Note: the PDK is modified. The flow below ran on IHP SG13G2 with a modified .lib file, in which the cells' delays, pin capacitances and power were randomly rescaled. The results are therefore not those of the original IHP SG13G2. The other PDK files (.lef, .gds, wire RC) are unchanged.

## config.mk

```make
export PLATFORM = ihp-sg13g2
export DESIGN_NAME = controle_contador_flat
export DESIGN_NICKNAME = d
export VERILOG_FILES = /design/src/rtl/controle_pkg.sv /design/src/rtl/controle_contador_if.sv /design/src/rtl/divisor_tick.sv /design/src/rtl/controle_contador.sv /design/src/flat_wrapper.sv
export SDC_FILE = /design/constraint.sdc
export NUM_CORES = 1
export LEC_CHECK = 0
export BUFFER_PORTS_ARGS = -buffer_cell sg13g2_buf_4
export CAP_MARGIN = 10
export CORE_AREA = 18 18 81 84
export CTS_CLUSTER_DIAMETER = 80
export DETAILED_ROUTE_END_ITERATION = 10
export DIE_AREA = 0 0 99 102
export LIB_FILES = /design/modified/sg13g2_stdcell_typ_1p20V_25C.lib
export PLACE_DENSITY = 0.59
export RECOVER_POWER = 100
export SLEW_MARGIN = 20
export SYNTH_ARGS = -nofsm -noshare
export SYNTH_HDL_FRONTEND = slang
export SYNTH_SLANG_ARGS = --single-unit
```

## constraint.sdc

```tcl
create_clock -name clk -period 3.25 [get_ports clk]
set_clock_uncertainty 0.05 [all_clocks]
set_input_delay 0.65 -clock clk [delete_from_list [all_inputs] [get_ports clk]]
set_output_delay 0.65 -clock clk [all_outputs]
set_load 0.01 [all_outputs]
```

## src/rtl/controle_pkg.sv

```systemverilog
// Shared types and defaults for the counter sequencer.
// Optional up/down counting is enabled with CONTROLE_UPDOWN_EN.
package controle_pkg;

    localparam int WIDTH_DEF = 4;
    localparam int PRESC_DEF = 5;

    typedef enum logic [1:0] {
        IDLE  = 2'd0,
        RUN   = 2'd1,
        PAUSE = 2'd2,
        DONE  = 2'd3
    } state_t;

endpackage

```

## src/rtl/controle_contador_if.sv

```systemverilog
// Control and display bundle between stimulus and the sequencer.
// CONTROLE_UPDOWN_EN adds the dir control line.
interface controle_contador_if #(
    parameter int WIDTH = 4
) ();

    logic             start;
    logic             pause;
    logic             clear;
    logic             wrap;
    logic [WIDTH-1:0] limit;
`ifdef CONTROLE_UPDOWN_EN
    logic             dir;
`endif
    logic [WIDTH-1:0] count;
    logic             tick;
    logic             done;
    logic             busy;
    logic [1:0]       state;

    modport master (
        output start, pause, clear, wrap, limit,
`ifdef CONTROLE_UPDOWN_EN
        output dir,
`endif
        input  count, tick, done, busy, state
    );

    modport slave (
        input  start, pause, clear, wrap, limit,
`ifdef CONTROLE_UPDOWN_EN
        input  dir,
`endif
        output count, tick, done, busy, state
    );

endinterface

```

## src/rtl/divisor_tick.sv

```systemverilog
// Prescaler: one tick every PRESC enabled cycles.
// Phase is held while disabled and zeroed by clr.
module divisor_tick #(
    parameter int PRESC = 5
) (
    input  logic clk,
    input  logic reset,
    input  logic enable,
    input  logic clr,
    output logic tick
);

    localparam int PW = (PRESC > 1) ? $clog2(PRESC) : 1;
    localparam logic [PW-1:0] LAST = PW'(PRESC - 1);

    logic [PW-1:0] presc;

    assign tick = enable && (presc == LAST);

    // Phase counter: wraps on tick, freezes when not enabled.
    always_ff @(posedge clk or posedge reset) begin
        if (reset) begin
            presc <= '0;
        end else if (clr) begin
            presc <= '0;
        end else if (enable) begin
            presc <= tick ? '0 : presc + 1'b1;
        end
    end

endmodule

```

## src/rtl/controle_contador.sv

```systemverilog
// Counter sequencer: start/pause/clear FSM, prescaled ticks, wrap or stop.
// CONTROLE_UPDOWN_EN enables down counting selected by dir at start.
module controle_contador
    import controle_pkg::*;
#(
    parameter int WIDTH = WIDTH_DEF,
    parameter int PRESC = PRESC_DEF
) (
    input  logic              clk,
    input  logic              reset,
    controle_contador_if.slave bus
);

    state_t           state_q, state_d;
    logic [WIDTH-1:0] count_q, count_d;
    logic [WIDTH-1:0] limit_q;
    logic             wrap_q;
    logic             tick_q, tick_d;
    logic             done_q, done_d;
    logic             wrap_hit;
    logic             start_go;
    logic             enable;
    logic             ptick;
    logic             down;
    logic [WIDTH-1:0] new_start;
    logic [WIDTH-1:0] run_start;
    logic [WIDTH-1:0] term;

`ifdef CONTROLE_UPDOWN_EN
    logic dir_q;

    assign down      = dir_q;
    assign new_start = bus.dir ? bus.limit : '0;

    // Direction is latched only when a run is launched.
    always_ff @(posedge clk or posedge reset) begin
        if (reset) begin
            dir_q <= 1'b0;
        end else if (start_go) begin
            dir_q <= bus.dir;
        end
    end
`else
    assign down      = 1'b0;
    assign new_start = '0;
`endif

    assign run_start = down ? limit_q : '0;
    assign term      = down ? '0 : limit_q;

    // clear beats pause, pause beats start.
    assign start_go = bus.start && !bus.clear && !bus.pause
                   && (state_q == IDLE || state_q == DONE);
    assign enable   = (state_q == RUN) && !bus.pause && !bus.clear;

    divisor_tick #(
        .PRESC (PRESC)
    ) u_div (
        .clk    (clk),
        .reset  (reset),
        .enable (enable),
        .clr    (bus.clear || start_go),
        .tick   (ptick)
    );

    // Next-state, next-count and pulse decode.
    always_comb begin
        state_d  = state_q;
        count_d  = count_q;
        tick_d   = 1'b0;
        wrap_hit = 1'b0;
        if (bus.clear) begin
            state_d = IDLE;
            count_d = '0;
        end else if (start_go) begin
            state_d = RUN;
            count_d = new_start;
        end else begin
            case (state_q)
                RUN: begin
                    if (bus.pause) begin
                        state_d = PAUSE;
                    end else if (ptick) begin
                        tick_d = 1'b1;
                        if (count_q != term) begin
                            count_d = down ? count_q - 1'b1
                                           : count_q + 1'b1;
                        end else if (wrap_q) begin
                            count_d  = run_start;
                            wrap_hit = 1'b1;
                        end else begin
                            state_d = DONE;
                        end
                    end
                end
                PAUSE: begin
                    if (!bus.pause) begin
                        state_d = RUN;
                    end
                end
                default: begin
                end
            endcase
        end
        done_d = (state_d == DONE) || wrap_hit;
    end

    // State, count and registered pulses.
    always_ff @(posedge clk or posedge reset) begin
        if (reset) begin
            state_q <= IDLE;
            count_q <= '0;
            tick_q  <= 1'b0;
            done_q  <= 1'b0;
        end else begin
            state_q <= state_d;
            count_q <= count_d;
            tick_q  <= tick_d;
            done_q  <= done_d;
        end
    end

    // Run configuration, captured only on launch.
    always_ff @(posedge clk or posedge reset) begin
        if (reset) begin
            limit_q <= '0;
            wrap_q  <= 1'b0;
        end else if (start_go) begin
            limit_q <= bus.limit;
            wrap_q  <= bus.wrap;
        end
    end

    assign bus.count = count_q;
    assign bus.tick  = tick_q;
    assign bus.done  = done_q;
    assign bus.busy  = (state_q == RUN) || (state_q == PAUSE);
    assign bus.state = state_q;

endmodule
```

## src/flat_wrapper.sv

```systemverilog
// flat-port wrapper written by rule: the top's interface ports become plain ports
module controle_contador_flat import controle_pkg::*;
#(
    parameter int WIDTH = WIDTH_DEF,
    parameter int PRESC = PRESC_DEF
)
  (clk, reset, bus_start, bus_pause, bus_clear, bus_wrap, bus_limit, bus_count, bus_tick, bus_done, bus_busy, bus_state);
  controle_contador_if #(.WIDTH(WIDTH)) bus_i ();
  input  logic clk;
  input  logic reset;
  input wire logic [$bits(bus_i.start)-1:0] bus_start;
  input wire logic [$bits(bus_i.pause)-1:0] bus_pause;
  input wire logic [$bits(bus_i.clear)-1:0] bus_clear;
  input wire logic [$bits(bus_i.wrap)-1:0] bus_wrap;
  input wire logic [$bits(bus_i.limit)-1:0] bus_limit;
  output wire logic [$bits(bus_i.count)-1:0] bus_count;
  output wire logic [$bits(bus_i.tick)-1:0] bus_tick;
  output wire logic [$bits(bus_i.done)-1:0] bus_done;
  output wire logic [$bits(bus_i.busy)-1:0] bus_busy;
  output wire logic [$bits(bus_i.state)-1:0] bus_state;
  assign bus_i.start = bus_start;
  assign bus_i.pause = bus_pause;
  assign bus_i.clear = bus_clear;
  assign bus_i.wrap = bus_wrap;
  assign bus_i.limit = bus_limit;
  assign bus_count = bus_i.count;
  assign bus_tick = bus_i.tick;
  assign bus_done = bus_i.done;
  assign bus_busy = bus_i.busy;
  assign bus_state = bus_i.state;
  controle_contador #(.WIDTH(WIDTH), .PRESC(PRESC)) u_core (.clk(clk), .reset(reset), .bus(bus_i));
endmodule
```

## ihp-sg13g2_excerpts/config.mk

```make
# From ihp-sg13g2/config.mk (excerpt)
# The design's config.mk overrides what is set with ?=.
export DONT_USE_CELLS += \
sg13g2_lgcp_1 \
sg13g2_sighold \
sg13g2_slgcp_1 \
sg13g2_dfrbp_2
export IO_PLACER_V ?= Metal2
export IO_PLACER_H ?= Metal3
export CORE_MARGIN ?= 17.5
export PLACE_DENSITY ?= 0.65
export MIN_ROUTING_LAYER    ?= Metal2
export MAX_ROUTING_LAYER    ?= Metal5
```

## ihp-sg13g2_excerpts/tech.lef

```lef
# From ihp-sg13g2/lef/sg13g2_tech.lef (excerpt)
LAYER Metal1
  TYPE ROUTING ;
  DIRECTION HORIZONTAL ;
  PITCH 0.42 ;
  WIDTH 0.16 ;
END Metal1
LAYER Metal2
  TYPE ROUTING ;
  DIRECTION VERTICAL ;
  PITCH 0.48 ;
  WIDTH 0.20 ;
END Metal2
LAYER Metal3
  TYPE ROUTING ;
  DIRECTION HORIZONTAL ;
  PITCH 0.42 ;
  WIDTH 0.20 ;
END Metal3
LAYER Metal4
  TYPE ROUTING ;
  DIRECTION VERTICAL ;
  PITCH 0.48 ;
  WIDTH 0.20 ;
END Metal4
LAYER Metal5
  TYPE ROUTING ;
  DIRECTION HORIZONTAL ;
  PITCH 0.42 ;
  WIDTH 0.20 ;
END Metal5
# From ihp-sg13g2/lef/sg13g2_stdcell.lef (excerpt)
SITE CoreSite
  CLASS CORE ;
  SIZE 0.48 BY 3.78 ;
END CoreSite
```

## ihp-sg13g2_excerpts/setRC.tcl

```tcl
# From ihp-sg13g2/setRC.tcl (excerpt)
# Resistance in kohm and capacitance in pF, per um of wire. Final timing uses extracted values instead.
set_layer_rc -layer Metal2 -resistance 2.53519E-03 -capacitance 1.69121E-04
set_layer_rc -layer Metal3 -resistance 1.54329E-03 -capacitance 1.82832E-04
set_layer_rc -layer Metal4 -resistance 6.31424E-04 -capacitance 1.66454E-04
set_layer_rc -layer Metal5 -resistance 6.84051E-04 -capacitance 8.57431E-05
set_wire_rc -signal -resistance 2.07259E-03 -capacitance 1.73072E-04
set_wire_rc -clock -resistance 2.48603E-03 -capacitance 1.44812E-04
```

## ihp-sg13g2_excerpts/modified/cells.lib

```liberty
/* Modified .lib (not the original IHP SG13G2 values) */
/* An excerpt, not the whole library; the values are the modified ones that the flow read. It holds,
   for a selection of cell families, the type with the most total area after synthesis of run 1.
   Some cells of the worst setup path after layout of run 1 are included. Some of that path's arcs
   have their delay table, with only the index points near the path's slews and loads. Of an arc's
   conditions, only those that set its delay on the path are kept. Further tables are examples, with
   their first few index points only. Everything else is left out. */
/* /design/modified/sg13g2_stdcell_typ_1p20V_25C.lib (modified) */
library (sg13g2_stdcell_typ_1p20V_25C) {
  delay_model : table_lookup;
  capacitive_load_unit (1,pf);
  leakage_power_unit : "1pW";
  time_unit : "1ns";
  voltage_unit : "1V";
  nom_voltage : 1.2;
  power_lut_template (POWER_7x7ds1) {
    variable_1 : input_transition_time;
    variable_2 : total_output_net_capacitance;
  }
  lu_table_template (TIMING_DELAY_7x7ds1) {
    variable_1 : input_net_transition;
    variable_2 : total_output_net_capacitance;
  }
  power_lut_template (passive_POWER_7x1ds1) {
    variable_1 : input_transition_time;
  }
  cell (sg13g2_a21oi_1) {
    area : 9.072;
    cell_leakage_power : 103.029;
    pin (Y) {
      direction : "output";
      function : "!((A1*A2)+B1)";
    }
    pin (A1) {
      direction : "input";
      capacitance : 0.00364684;
    }
    pin (A2) {
      direction : "input";
      capacitance : 0.00368988;
    }
    pin (B1) {
      direction : "input";
      capacitance : 0.00348273;
    }
  }
  cell (sg13g2_a22oi_1) {
    area : 10.8486;
    pin (Y) {
      direction : "output";
      function : "!((A1*A2)+(B1*B2))";
      timing () {
        related_pin : "A2";
        timing_sense : negative_unate;
        timing_type : combinational;
        when : "(A1 * B1)";
        cell_rise (TIMING_DELAY_7x7ds1) {
          index_1 ("0.0966, 0.174, 0.3294, 0.6408");
          index_2 ("0.001, 0.0234");
          values ( \
            "0.127098, 0.314072", \
            "0.153242, 0.353488", \
            "0.188438, 0.423017", \
            "0.231065, 0.533727" \
          );
        }
      }
    }
    pin (A1) {
      direction : "input";
      capacitance : 0.00375537;
    }
    pin (A2) {
      direction : "input";
      capacitance : 0.00374578;
    }
    pin (B1) {
      direction : "input";
      capacitance : 0.00367582;
    }
    pin (B2) {
      direction : "input";
      capacitance : 0.00364862;
    }
  }
  cell (sg13g2_and2_1) {
    area : 9.072;
    cell_leakage_power : 72.9333;
    pin (X) {
      direction : "output";
      function : "(A*B)";
      timing () {
        related_pin : "A";
        timing_sense : positive_unate;
        timing_type : combinational;
        cell_rise (TIMING_DELAY_7x7ds1) {
          index_1 ("0.0186, 0.0966");
          index_2 ("0.001, 0.0234");
          values ( \
            "0.0928165, 0.189115", \
            "0.137882, 0.235543" \
          );
        }
      }
    }
    pin (A) {
      direction : "input";
      capacitance : 0.00373756;
    }
    pin (B) {
      direction : "input";
      capacitance : 0.0037281;
    }
  }
  cell (sg13g2_buf_4) {
    area : 14.5152;
    cell_leakage_power : 192.292;
    pin (X) {
      direction : "output";
      function : "A";
    }
    pin (A) {
      direction : "input";
      capacitance : 0.00503492;
    }
  }
  cell (sg13g2_dfrbpq_1) {
    area : 48.9888;
    cell_leakage_power : 428.833;
    pin (Q) {
      direction : "output";
      function : "IQ";
      timing () {
        related_pin : "CLK";
        timing_sense : non_unate;
        timing_type : rising_edge;
        cell_rise (TIMING_DELAY_7x7ds1) {
          index_1 ("0.0186, 0.0966, 0.174");
          index_2 ("0.001, 0.0234, 0.039");
          values ( \
            "0.148496, 0.210478, 0.251628", \
            "0.184189, 0.246717, 0.287977", \
            "0.208574, 0.270987, 0.312237" \
          );
        }
      }
    }
    pin (CLK) {
      direction : "input";
      capacitance : 0.00393295;
      internal_power () {
        rise_power (passive_POWER_7x1ds1) {
          index_1 ("0.0186, 0.0966");
          values ( \
            "0.0119305, 0.0115133" \
          );
        }
      }
    }
    pin (D) {
      direction : "input";
      capacitance : 0.00201586;
    }
    pin (RESET_B) {
      direction : "input";
      capacitance : 0.00722306;
    }
    ff (IQ,IQN) {
      clear : "RESET_B'";
      clocked_on : "CLK";
      next_state : "D";
    }
  }
  cell (sg13g2_dlygate4sd2_1) {
    area : 14.5152;
    pin (X) {
      direction : "output";
      function : "A";
      timing () {
        related_pin : "A";
        timing_sense : positive_unate;
        timing_type : combinational;
        cell_fall (TIMING_DELAY_7x7ds1) {
          index_1 ("0.0186, 0.0966, 0.174");
          index_2 ("0.001, 0.0234, 0.039");
          values ( \
            "0.246308, 0.326988, 0.373251", \
            "0.300054, 0.380786, 0.427057", \
            "0.340799, 0.421555, 0.467756" \
          );
        }
      }
    }
    pin (A) {
      direction : "input";
      capacitance : 0.0020164;
    }
  }
  cell (sg13g2_inv_1) {
    area : 5.4432;
    cell_leakage_power : 52.2927;
    pin (Y) {
      direction : "output";
      function : "!(A)";
      timing () {
        related_pin : "A";
        timing_sense : negative_unate;
        timing_type : combinational;
        cell_rise (TIMING_DELAY_7x7ds1) {
          index_1 ("0.3294, 0.6408");
          index_2 ("0.001, 0.0234, 0.039");
          values ( \
            "0.108152, 0.375033, 0.486489", \
            "0.132916, 0.508093, 0.658361" \
          );
        }
      }
    }
    pin (A) {
      direction : "input";
      capacitance : 0.00381371;
    }
  }
  cell (sg13g2_mux2_1) {
    area : 18.144;
    cell_leakage_power : 155.194;
    pin (X) {
      direction : "output";
      function : "(!S*A0)+(S*A1)";
      timing () {
        related_pin : "A0";
        timing_sense : positive_unate;
        timing_type : combinational;
        cell_rise (TIMING_DELAY_7x7ds1) {
          index_1 ("0.0186, 0.0966, 0.174");
          index_2 ("0.001, 0.0234");
          values ( \
            "0.0917597, 0.173782", \
            "0.133007, 0.215416", \
            "0.161076, 0.244522" \
          );
        }
      }
      internal_power () {
        related_pin : "S";
        rise_power (POWER_7x7ds1) {
          index_1 ("0.0186, 0.0966");
          index_2 ("0.001, 0.0234");
          values ( \
            "0.00998445, 0.0104031", \
            "0.00988397, 0.0102814" \
          );
        }
      }
    }
    pin (A0) {
      direction : "input";
      capacitance : 0.00380935;
    }
    pin (A1) {
      direction : "input";
      capacitance : 0.00395192;
    }
    pin (S) {
      direction : "input";
      capacitance : 0.00691892;
    }
  }
  cell (sg13g2_nand2_1) {
    area : 7.2576;
    cell_leakage_power : 77.1833;
    pin (Y) {
      direction : "output";
      function : "!(A*B)";
    }
    pin (A) {
      direction : "input";
      capacitance : 0.0031168;
    }
    pin (B) {
      direction : "input";
      capacitance : 0.00321637;
    }
  }
  cell (sg13g2_nand4_1) {
    area : 10.8864;
    pin (Y) {
      direction : "output";
      function : "!(A*B*C*D)";
      timing () {
        related_pin : "C";
        timing_sense : negative_unate;
        timing_type : combinational;
        cell_fall (TIMING_DELAY_7x7ds1) {
          index_1 ("0.0966, 0.174");
          index_2 ("0.0234, 0.039");
          values ( \
            "0.315812, 0.451029", \
            "0.344487, 0.480467" \
          );
        }
      }
    }
    pin (A) {
      direction : "input";
      capacitance : 0.00310071;
    }
    pin (B) {
      direction : "input";
      capacitance : 0.00325117;
    }
    pin (C) {
      direction : "input";
      capacitance : 0.0032714;
    }
    pin (D) {
      direction : "input";
      capacitance : 0.00323929;
    }
  }
  cell (sg13g2_nor2_1) {
    area : 7.2576;
    cell_leakage_power : 73.8019;
    pin (Y) {
      direction : "output";
      function : "!(A+B)";
      timing () {
        related_pin : "B";
        timing_sense : negative_unate;
        timing_type : combinational;
        cell_fall (TIMING_DELAY_7x7ds1) {
          index_1 ("0.174, 0.3294");
          index_2 ("0.001, 0.0234");
          values ( \
            "0.0643614, 0.181905", \
            "0.0812657, 0.24256" \
          );
        }
      }
    }
    pin (A) {
      direction : "input";
      capacitance : 0.00374004;
    }
    pin (B) {
      direction : "input";
      capacitance : 0.00359044;
    }
  }
  cell (sg13g2_o21ai_1) {
    area : 9.072;
    cell_leakage_power : 110.177;
    pin (Y) {
      direction : "output";
      function : "!((A1+A2)*B1)";
      timing () {
        related_pin : "B1";
        timing_sense : negative_unate;
        timing_type : combinational;
        when : "(!A1 * A2)";
        cell_fall (TIMING_DELAY_7x7ds1) {
          index_1 ("0.0966, 0.174, 0.3294");
          index_2 ("0.001, 0.0234, 0.039");
          values ( \
            "0.0769781, 0.247358, 0.345204", \
            "0.0935347, 0.297987, 0.402471", \
            "0.114718, 0.376059, 0.498412" \
          );
        }
      }
      internal_power () {
        related_pin : "B1";
        rise_power (POWER_7x7ds1) {
          index_1 ("0.0186, 0.0966");
          index_2 ("0.001, 0.0234");
          values ( \
            "0.0017434, 0.00227209", \
            "0.00158552, 0.00202911" \
          );
        }
      }
    }
    pin (A1) {
      direction : "input";
      capacitance : 0.00465274;
    }
    pin (A2) {
      direction : "input";
      capacitance : 0.00461003;
    }
    pin (B1) {
      direction : "input";
      capacitance : 0.00442929;
    }
  }
  cell (sg13g2_or2_1) {
    area : 9.072;
    cell_leakage_power : 70.0859;
    pin (X) {
      direction : "output";
      function : "(A+B)";
      timing () {
        related_pin : "A";
        timing_sense : positive_unate;
        timing_type : combinational;
        cell_rise (TIMING_DELAY_7x7ds1) {
          index_1 ("0.0186, 0.0966, 0.174");
          index_2 ("0.001, 0.0234, 0.039");
          values ( \
            "0.0597487, 0.129681, 0.17572", \
            "0.0991422, 0.16963, 0.215725", \
            "0.124547, 0.195956, 0.242008" \
          );
        }
      }
    }
    pin (A) {
      direction : "input";
      capacitance : 0.00271563;
    }
    pin (B) {
      direction : "input";
      capacitance : 0.00252683;
    }
  }
  cell (sg13g2_xnor2_1) {
    area : 14.5152;
    cell_leakage_power : 111.017;
    pin (Y) {
      direction : "output";
      function : "!(A^B)";
      timing () {
        related_pin : "A";
        timing_sense : non_unate;
        timing_type : combinational;
        cell_rise (TIMING_DELAY_7x7ds1) {
          index_1 ("0.0186, 0.0966");
          index_2 ("0.001, 0.0234, 0.039");
          values ( \
            "0.0913854, 0.313177, 0.464263", \
            "0.137656, 0.367219, 0.518917" \
          );
        }
      }
    }
    pin (A) {
      direction : "input";
      capacitance : 0.0069148;
    }
    pin (B) {
      direction : "input";
      capacitance : 0.00625862;
    }
  }
}
```

# results with the modified .lib
# After elaboration in Yosys (flattened, before gate mapping)
# Index checks and enable logic that the tools add are counted.
[op_classes]
add_sub_neg = 2
multipliers = 0
div_mod_pow = 0
order_cmp = 0
n_eq_ne = 7
n_shift = 0
muxes = 30
bitwise = 0
reduce_logical = 18
[op_table]
columns = ["op", "n"]
rows = [
  ["two-way mux 4 bit", 7],
  ["two-way mux 2 bit", 7],
  ["two-way mux 1 bit", 12],
  ["two-way mux 3 bit", 3],
  ["equality test 2 bit, second input constant", 3],
  ["logical AND 1 bit", 6],
  ["nonzero test 3 bit", 2],
  ["adder 4 x 1 -> 4 bit, second input constant", 1],
  ["logical OR 1 bit", 4],
  ["inequality test 4 bit", 1],
  ["one-hot mux 2 bit (2 select lines)", 1],
  ["AND reduction 4 bit", 1],
  ["nonzero test 4 bit", 1],
  ["adder 3 x 1 -> 3 bit, second input constant", 1],
  ["equality test 3 bit, second input constant", 1],
  ["inequality test 3 x 1 -> 1 bit, second input constant", 1],
  ["equality test 2 x 1 -> 1 bit, second input constant", 1],
  ["logical NOT 1 bit", 2],
  ["logical NOT 2 bit", 1],
  ["nonzero test 2 bit", 1],
]
[totals]
register_bits = 16
latch_bits = 0
mem_bits_rw = 0
romBits = 0
inputBits = 10
word_cells = 64
memories = 0

# Logic depth before layout (Yosys ltp)
# Gate-level depths: netlist of run 1.
[depth]
depth_word = 11
mapped_depth = 7

# Cells and area by module
# From an unflattened synthesis of run 1, not the netlist that was laid out.
[hier_totals]
cells_unflattened = 100
area_unflattened_um2 = 1667.4
[modules_own_cells]
columns = ["module", "instances", "cells_per_inst", "area_per_inst_um2", "seq_area_each_um2"]
rows = [
  ["controle_contador", 1, 80, 1359.0, 636.9],
  ["divisor_tick", 1, 20, 308.4, 147.0],
]

# Worst setup path after synthesis of run 1
# No wires, ideal clock.
[synth_timing]
path_type = "input to register"
from = "input port bus_clear"
to = "register u_core.count_q[1] (netlist: u_core.bus.count[1])"
setup_ns = 0.122
t_arrival_ns = 1.501
t_required_ns = 3.078
setup_slack_ns = 1.578
cell_stages = 7
n_path_buf = 1
path_cell_list = "nor2_1 -> nand4_1 -> buf_2 -> inv_2 -> o21ai_1 -> a22oi_1 -> nor2_1"
[synth_between]
elab_chain_len = 6
[synth_rtl]
columns = ["item", "line_no", "text"]
rows = [
  ["start: declaration", "flat_wrapper.sv:13", "input wire logic [$bits(bus_i.clear)-1:0] bus_clear;"],
  ["logical NOT 1 bit", "controle_contador.sv:52, controle_contador.sv:54", ""],
  ["logical AND 1 bit (2 in a row)", "controle_contador.sv:52", "assign start_go = bus.start && !bus.clear && !bus.pause"],
  ["logical AND 1 bit", "controle_contador.sv:53", "&& (state_q == IDLE || state_q == DONE);"],
  ["inequality test 3 x 1 -> 1 bit (no line), or another cell as far along", "n/a", ""],
  ["AND reduction 4 bit (no line) / two-way mux 4 bit (equally long branches)", "n/a", ""],
  ["end signal: assignment", "controle_contador.sv:117", "count_q <= count_d;"],
  ["end: declaration", "controle_contador.sv:15", "logic [WIDTH-1:0] count_q, count_d;"],
]
# Parallel ways exist; a longest one is shown, timed or not.
# A chain may end at the register's enable or synchronous reset.

# Worst setup path in the final report of run 1
[layout_timing]
from = "input port bus_pause"
to = "register u_core.count_q[1] (netlist: u_core.bus.count[1])"
[layout_between]
elab_chain_len = 6
[layout_rtl]
columns = ["item", "line_no", "text"]
rows = [
  ["start: declaration", "flat_wrapper.sv:12", "input wire logic [$bits(bus_i.pause)-1:0] bus_pause;"],
  ["logical NOT 1 bit", "controle_contador.sv:52, controle_contador.sv:54", ""],
  ["logical AND 1 bit (2 in a row)", "controle_contador.sv:54", "assign enable = (state_q == RUN) && !bus.pause && !bus.clear;"],
  ["logical AND 1 bit", "divisor_tick.sv:18", "assign tick = enable && (presc == LAST);"],
  ["nonzero test 3 bit (no line)", "n/a", ""],
  ["AND reduction 4 bit (no line)", "n/a", ""],
]
# Parallel ways exist; a longest one is shown, timed or not.

# The excerpt's cells in the synthesized netlist of run 1
[synth_cell_usage]
columns = ["cell_type", "n", "total_area_um2"]
rows = [
  ["dfrbpq_1", 16, 783.8],
  ["mux2_1", 5, 90.7],
  ["o21ai_1", 9, 81.6],
  ["xnor2_1", 5, 72.6],
  ["nor2_1", 9, 65.3],
  ["nand2_1", 7, 50.8],
  ["inv_1", 7, 38.1],
  ["a21oi_1", 4, 36.3],
  ["nand4_1", 3, 32.7],
  ["a22oi_1", 3, 32.5],
  ["and2_1", 2, 18.1],
  ["or2_1", 2, 18.1],
  ["buf_4", 1, 14.5],
  ["other types (12)", 14, 150.6],
  ["all cells", 87, 1485.9],
]

# Cell delays on the worst setup path of the routed design of run 1
# Extracted parasitics: loads include the wires, and delays are computed at the effective capacitance, not at the whole load.
[layout_launch]
path_type = "input to register"
input_arrival_ns = 0.6500
[layout_arcs]
columns = ["cell_type", "arc", "edge_in_out", "wire_delay_in_ns", "in_slew_ns", "fanout", "load_pF", "cell_delay_ns", "t_out_ns"]
rows = [
  ["dlygate4sd2_1", "A to X", "fall to fall", 0.0000, 0.0001, 3, 0.0134, 0.2780, 0.9281],
  ["nor2_1", "B to Y", "fall to rise", 0.0001, 0.0711, 2, 0.0096, 0.1234, 1.0516],
  ["nand4_1", "C to Y", "rise to fall", 0.0001, 0.1186, 6, 0.0308, 0.3885, 1.4402],
  ["inv_1", "A to Y", "fall to rise", 0.0003, 0.3947, 3, 0.0122, 0.2581, 1.6986],
  ["o21ai_1", "B1 to Y", "rise to fall", 0.0000, 0.2168, 4, 0.0177, 0.2636, 1.9622],
  ["a22oi_1", "A2 to Y", "fall to rise", 0.0001, 0.2237, 1, 0.0055, 0.2073, 2.1696],
  ["nor2_1", "B to Y", "rise to fall", 0.0000, 0.1925, 1, 0.0025, 0.0744, 2.2441],
]
[layout_path_end]
t_arrival_ns = 2.2441
t_required_ns = 3.3596
setup_slack_ns = 1.1154

# results with the modified .lib
==> results.md, run 1 <==
- Summing all placed instances gives a cell area of 0.001738 sq mm.
- Dividing total power by cell area gives a power density of 231.2 mW/mm^2.
- Setup repair after global routing left no endpoint under its margin.
- Once the clock tree was built, the setup fixing pass inserted 0 buffers.
- The number of iterations in the first detailed-routing pass is 4.
- Yosys attributes the largest share of cell area to dfrbpq_1 53%, mux2_1 6.1%, o21ai_1 5.5%, xnor2_1 4.9%, nor2_1 4.4%.
- The final number of max-transition violations came to 0.
- The parity-gate share of the synthesized area counting xor and xnor cells is 5.861%.
- The worst setup path startpoint is bus_pause.
- Global routing used 3.849% of the available tracks.
- The run finished with clean final reports.
- The routability congestion estimate is 0.4700.
- The number of vias after detailed routing is 626.
- Each instance of the synthesized netlist takes up on average 17.08 sq um.
- The wire length reported by the detailed router is 2.330 mm.
- Counting every net in the synthesized netlist gives 97.
- The switching fraction of total power is 17.60%.
- The setup path with the least slack is of type input pin to register.
- The number of max-fanout violations in the final report came to 0.
- In the final layout, the share of cells above drive strength 1 is 11.82%.
- The maximum ir drop on the vdd rail is 1.101 mV.
- The compound-gate portion of the synthesized area is 11.96%.
- The amount of wire on Metal4 after detailed routing is 57 um.
- The synthesized netlist occupies a cell area of 0.001486 sq mm.
- By count the netlist is led by 16 x dfrbpq_1, 9 x nor2_1, 9 x o21ai_1, 7 x inv_1, 7 x nand2_1.
- The netlist uses 25 different library cells.
- The share of synthesized area in the top cell type comes to 52.75%.
- The post-DP HPWL is 1.858 mm.
- The largest net degree at the start of global routing is 9.
- At the pin with the least slew margin, the transition time is 0.4255 ns.
- After detailed routing, the number of remaining DRC violations is 0.
- The shortest period the worst path allows is 2.135 ns.
- The TritonCTS clock tree is built.
- The reported net switching power is 0.00007237 W.
- The clock-pin slew reported for the worst setup and hold paths after clock tree synthesis is 0.07 ns.
- The worst pin sits at a relative slew slack of 83.03%.
- The initial antenna violation count is 0.
- After routing the design area is 0.001778 sq mm.
- For this run, the leading register cell type out of synthesis is dfrbpq_1.
- The final setup violation count is 0.
- Adding up every negative setup slack in the final design gives 0 ns.
- The clock network is responsible for 17.0% of the overall power.
- The antenna diode count is 0.
- The ratio of routed vias to standard cells is 5.691.
- Port buffering added 18 buffers.
- The tightest min-delay check is of the register to register type.
- The detail route stage leaves a number of antenna-violating nets equal to 0.
- The global-route wire length before repair is 3.981 mm.
- The leakage power is 99.66 nW.
- The Metal3 wirelength from detailed routing is 959 um.
- The element type at the critical path start is an input pin.
- The TritonCTS buffer count is 5.
- For this run, the number of Yosys warnings is 1.
- The number of cell rows is 17.
- The H-tree was split into 2 levels.
- Sequential cells burn 75.4% of the power.
- The internal power of the cells totals 0.0003386 W.
- In this run the vertical extent of the chip is 102 um.
- During I/O placement, the number of pins put on the boundary was 19.
- Data arrives at the worst endpoint at 2.24 ns.
- The synthesized netlist devotes 18.68% of its cell area to simple gates.
- Measured along the x axis, the die boundary spans 99 um.
- Counting flops and latches in the post-synthesis netlist gives 16.
- The launch point of the worst reg-to-reg path is u_core.bus.count[0]$_DFFE_PP0P_.
- No sink is reached through more buffers than the 2 on the longest clock path.
- The core region is 0.004010 sq mm.
- Cells fill 44.34% of the core in the end.
- The library cell with the largest summed area after synthesis is dfrbpq_1.
- The final worst-path cycle share is 65.68%.
- Summing the sequential cell areas from Yosys gives 52.75% of the chip area.
- The initial utilization of the core area, before any placement, comes to 37.06%.
- The part of the power in combinational logic is 7.6%.
- Data on the critical path is required at its endpoint by 3.36 ns.
- After synthesis, the largest family of logic cells by area is simple AND/OR/NAND/NOR gates.
- Synthesis handed over a netlist of 87 instances.
- The number of sinks handled by clock tree synthesis is 16.
- The die covers 0.01010 sq mm.
- The number of maximum-capacitance constraint violations is 0.
- The number of buffers inserted by hold repair at cts is 0.
- The average wire per cell in the routed design is 21.18 um.
- The number of instances resized during post-cts repair is 0.
- Static timing analysis puts the maximum clock frequency at 0.4685 GHz.
- The final count of hold timing violations is 0.
- The kind of capture point of the worst setup path is a register.
- Along the worst path, the maximum fanout reaches 6.
- The inserted tap cell count is 0.
- The first routing iteration left 48 violations.
- The most repeated cell in the gate-level netlist after synthesis is dfrbpq_1.
- The multiplexer area fraction after synthesis is 6.105%.
- In this run the most critical hold path is launched from u_core.limit_q[0]$_DFFE_PP0P_.
- The cell chosen for the clock root is buf_2.
- The total power is 0.0004111 W.
- The via count of the first global-routing pass was 644.
- The source-to-sink clock delay at the later pin of the worst-skew pair is 0.27 ns.
- The wire length on Metal2 is 1.314 mm.
- At the end of the flow, the number of nets in the layout was 122.
- The layout overhead on the synthesized area is 19.66%.
- The total overflow left after global routing is 0.
-- metrics by stage --
step                      instances  hold slack, ns  setup slack, ns
after CTS                       110          0.3110            1.320
after global placement          105          0.2940            1.181
after floorplan                  87          0.2796            1.578
after detailed placement        105          0.2925            1.117
after global routing            110          0.3249           0.9457
final                           110          0.3062            1.115
-- per-layer routing --
metal   global-route usage, %  up-vias  share of wire (%)
Metal1                      -      352                  -
Metal2                  10.48      262                 56
Metal3                  5.425       12                 41
Metal4                      0        0                2.4
Metal5                      0        -                  0
-- cells in the final DEF (no fill, tap or decap), drive strengths merged, types with 2 or more instances in the layout --
master and count:
o21ai 9, a21oi 4, inv 8, buf 14, nor2b 2, or2 2
nand2 7, nor2 10, dlygate4sd2 11, nand2b 2, and2 2, nand4 3
dfrbpq 16, a22oi 3, mux2 5, xnor2 5
-- critical path, cell delays in order --
cell	delay, ns
dlygate4sd2_1	0.28
nor2_1	0.12
nand4_1	0.39
inv_1	0.26
o21ai_1	0.26
a22oi_1	0.21
nor2_1	0.07
-- power by group through the flow --
stage	clock network (W)	registers, W	logic [W]
global placement	0	0.000317	0.0000319
CTS	0.0000728	0.000310	0.0000324
finish	0.0000697	0.000310	0.0000313
global route	0.0000823	0.000311	0.0000354
detailed placement	0	0.000317	0.0000324
floorplan	0	0.000315	0.0000244
-- final cells by class --
cell class                 count  area, sq um
inverter                       8        43.55
clock buffer                   5        45.36
sequential                    16        783.8
fill                         251         2232
timing repair buffer          20        275.8
multi-input combinational     61        629.6
-- registers in the layout, indices dropped and copies added, names as in the netlist --
register	flops
u_core.bus.count	4
u_core.u_div.presc	3
u_core.bus.tick	1
u_core.bus.done	1
u_core.wrap_q	1
u_core.limit_q	4
u_core.bus.state	2
-- kinds of logic (layout without fill, tap and decap cells) --
logic type | Yosys count | count (layout)
AND/OR/NAND/NOR | 32 | 32
AO/OA/AOI/OAI | 18 | 18
multiplexers | 5 | 5
flip-flops | 16 | 16
XOR/XNOR | 6 | 6
buffers and inverters | 10 | 33
-- path summary, 6_finish.rpt --
check                                                     to  cells after the start  slack [ns]
setup reg to reg             u_core.bus.count[1]$_DFFE_PP0P_                      5        1.34
max in group asynchronous    u_core.bus.count[0]$_DFFE_PP0P_                      3        1.87
hold / removal                 u_core.limit_q[0]$_DFFE_PP0P_                      1        0.31
hold reg to reg                u_core.limit_q[0]$_DFFE_PP0P_                      1        0.31
setup / recovery             u_core.bus.count[1]$_DFFE_PP0P_                      7        1.12
min in group asynchronous  u_core.u_div.presc[0]$_DFFE_PP0P_                      2        0.82
No activity file was read; power rests on OpenSTA's default activity.
==> inputs of run 2 (changes only) <==
Settings changed: PLACE_DENSITY 0.59 to 0.61.
Clock period 3.25 ns to 1.85 ns, I/O delays scaled along.
# results with the modified .lib
==> run 2 against run 1 <==
Net effect:
- utilization is 0.36 points higher
- via count is 3.2% higher
- non-clock buffer count rose by 2
- sequential power up 76%
- die area unchanged
- clock-buffer cell count did not move
- critical path depth decreased by 5
- total power is 76% higher
- wire length rose by 4.8%
- cell count rose by 1.8%
- critical path type is now register to output port
==> results.md, run 2 (synthesis results as in run 1) <==
- The flow ran to the end, and the final reports show no timing, DRC or antenna violations.
- The detailed router put a total of 1.325 mm of wire on Metal2.
- TritonCTS built the clock tree.
- The flow inserted 0 tap cells.
- The Metal3 wirelength from detailed routing is 1.070 mm.
- The number of sinks handled by clock tree synthesis is 16.
- The final worst-path cycle share is 84.67%.
- Among all stages on the critical path, the largest delay is contributed by dlygate4sd2_1.
- The critical path in this run is classified as register to output port.
- In this run the number of H-tree levels came out at 2.
- In the final layout, the share of cells above drive strength 1 is 12.50%.
- Clock tree synthesis selected as its root buffer the cell buf_2.
- The layout overhead on the synthesized area is 20.64%.
- The core region is 0.004010 sq mm.
- The wire length reported by the detailed router is 2.443 mm.
- The internal power is 0.0005955 W.
- The height of the die is 102 um.
- Counting along the longest clock path gives a buffer depth of 2.
- Data on the critical path arrives at its endpoint at 1.15 ns.
- The antenna diode count is 0.
- Combinational cells account for 7.9% of the total power.
- After filler insertion, the fill cell instance count of the layout stands at 240.
- In this run the critical register-to-register path is launched from u_core.bus.count[2]$_DFFE_PP0P_.
- The placed cell area is 0.001753 sq mm.
- The tool flagged a number of max-cap violations equal to 0.
- The amount of wire on Metal4 after detailed routing is 47 um.
- TritonCTS created 5 clock buffers.
- The final number of max-transition violations came to 0.
- The number of buffers inserted by hold repair at cts is 0.
- The worst hold path depth is 2.
- The ratio of routed vias to standard cells is 5.768.
- The violation count after the first detailed-route iteration is 76.
- The analysis attributes to net switching a power of 0.0001290 W.
- The final instance area is 0.001793 sq mm.
- The first detailed-routing pass ran for 4 iterations.
- The count of input and output buffers is 18.
- The worst stage delay on the critical path is 0.33 ns.
- Clock latency on the worst-skew pair, taken at its later pin, is 0.27 ns.
- Setup repair after global routing left no endpoint under its margin.
- The element type at the critical path start is a register.
- The starting utilization of the core area is 37.06%.
- For this run, design rule violations remaining after detail routing come to 0.
- The average wire per cell in the routed design is 21.81 um.
- The hold slack is 0.2258 ns.
- The highest fanout seen on the critical path is 7.
- The total power divided by cell area is 404.2 mW/mm^2.
- The initial antenna violation count is 0.
- The share of total power dissipated in sequential elements is 75.2%.
- Traced cell by cell, the critical path runs through xor2_1, dlygate4sd2_1.
- Across the VDD grid, the largest voltage drop is 2.549 mV.
- The cell count of the worst reg-to-reg path is 5.
- In the layout the commonest cells are 16 x dfrbpq_1, 10 x nor2_1, 10 x dlygate4sd2_1.
- After clock tree synthesis, the clock-pin slew on the worst setup and hold paths is 0.08 ns.
- Entering global routing, the biggest net connects 9 pins.
- The number of top-level pins is 19.
- The first global-routing pass estimated 4.010 mm of wire.
- In this run the critical register-to-register path is captured at u_core.bus.count[3]$_DFFE_PP0P_.
- The required time at the endpoint of the critical path is 1.43 ns.
- The path with the worst hold slack has its endpoint at u_core.bus.state[0]$_DFF_PP0_.
- The clock network is responsible for 16.9% of the overall power.
- The post-CTS setup buffer count is 0.
- After floorplanning, the core was divided into 17 placement rows.
- The kind of capture point of the worst setup path is an output port.
- The core occupancy in the finished layout is 44.71%.
- The min-delay analysis places its worst path in the category input pin to register.
- The slew at the pin closest to its max-slew limit is 0.4121 ns.
- Net switching is 17.81% of the power.
- The x dimension of the die is 99 um.
- The total die area is 0.01010 sq mm.
- The shortest period the worst path allows is 1.566 ns.
- Summing all multi-input logic gate instances after layout gives 629.6 sq um.
- The analysis attributes to cell leakage a power of 100.7 nW.
- Headroom to the max-slew limit came out at 83.56%.
- The via count of the first global-routing pass is 674.
- The most frequent standard cell in the layout excluding fill and tap cells is dfrbpq_1.
- The final global-route overflow total is 0.
- At the end of routability-driven placement, the weighted congestion stood at 0.4732.
- Total power for the finished layout comes to 0.0007246 W.
- The critical hold path startpoint is bus_clear.
- The all-layer global routing usage is 3.869%.
- The number of max-fanout violations in the final report is 0.
- Setup violations remaining at the end of the flow were counted as 0.
- The sequential cell area is 783.8 sq um.
- For this run, the top clock speed supported by timing is 0.6384 GHz.
- The count of nets left with antenna violations once routing finished came out at 0.
- The number of instances resized during post-cts repair is 0.
- The reg-to-reg setup timing slack is 0.29 ns.
- The setup TNS is 0 ns.
- The final count of hold timing violations is 0.
- The number of nets in the finished design is 124.
- The HPWL after detailed placement is 1.922 mm.
- The number of vias after detailed routing is 646.
[run 2: cell count changes in the layout (fill, tap and decap cells not counted)]
cell / change
dlygate4sd2_1: -1
buf_1: +2
buf_4: +1
[run 2: layout make-up]
class	count	area share, %
timing repair buffer	22	16.19
sequential	16	43.72
clock buffer	5	2.530
multi-input combinational	61	35.12
inverter	8	2.429
[run 2: worst max-delay path by stage]
stage	startpoint	to	depth (start not counted)
6_report	u_core.bus.state[0]$_DFF_PP0_	bus_busy	2
3_5_place_dp	bus_clear	u_core.bus.count[2]$_DFFE_PP0P_	7
5_1_grt	u_core.bus.state[0]$_DFF_PP0_	u_core.bus.count[1]$_DFFE_PP0P_	6
4_1_cts	u_core.bus.count[2]$_DFFE_PP0P_	u_core.bus.count[3]$_DFFE_PP0P_	5
2_1_floorplan	u_core.bus.count[1]$_DFFE_PP0P_	u_core.bus.count[1]$_DFFE_PP0P_	6
3_3_place_gp	bus_clear	u_core.bus.count[2]$_DFFE_PP0P_	7
[run 2: metal layers]
layer   vias up  share of wire (%)  global-route usage [%]
Metal1      357                  -                       -
Metal2      279                 54                   9.920
Metal3       10                 44                   5.946
Metal4        0                1.9                       0
Metal5        -                  0                       0
[run 2: per-stage QoR]
stage	worst slack (ns)	cells
6_report	0.2835	112
4_1_cts	0.2572	112
3_3_place_gp	0.2576	107
2_1_floorplan	0.4221	87
5_1_grt	0.1133	112
3_5_place_dp	0.2208	107
[run 2: power groups by stage]
stage / clock (W) / combinational (W) / sequential (W)
2_1_floorplan: 0 / 0.0000429 / 0.000553
3_3_place_gp: 0 / 0.0000574 / 0.000556
3_5_place_dp: 0 / 0.0000588 / 0.000556
4_1_cts: 0.000125 / 0.0000589 / 0.000545
5_1_grt: 0.000143 / 0.0000631 / 0.000546
6_report: 0.000123 / 0.0000573 / 0.000545
[run 2: critical path: cells and delay by family, from the launching register on]
family                    cells  cell delay [ns]
xor gates and xnor gates      1             0.27
buffers and inverters         1             0.33
DFF                           1             0.27
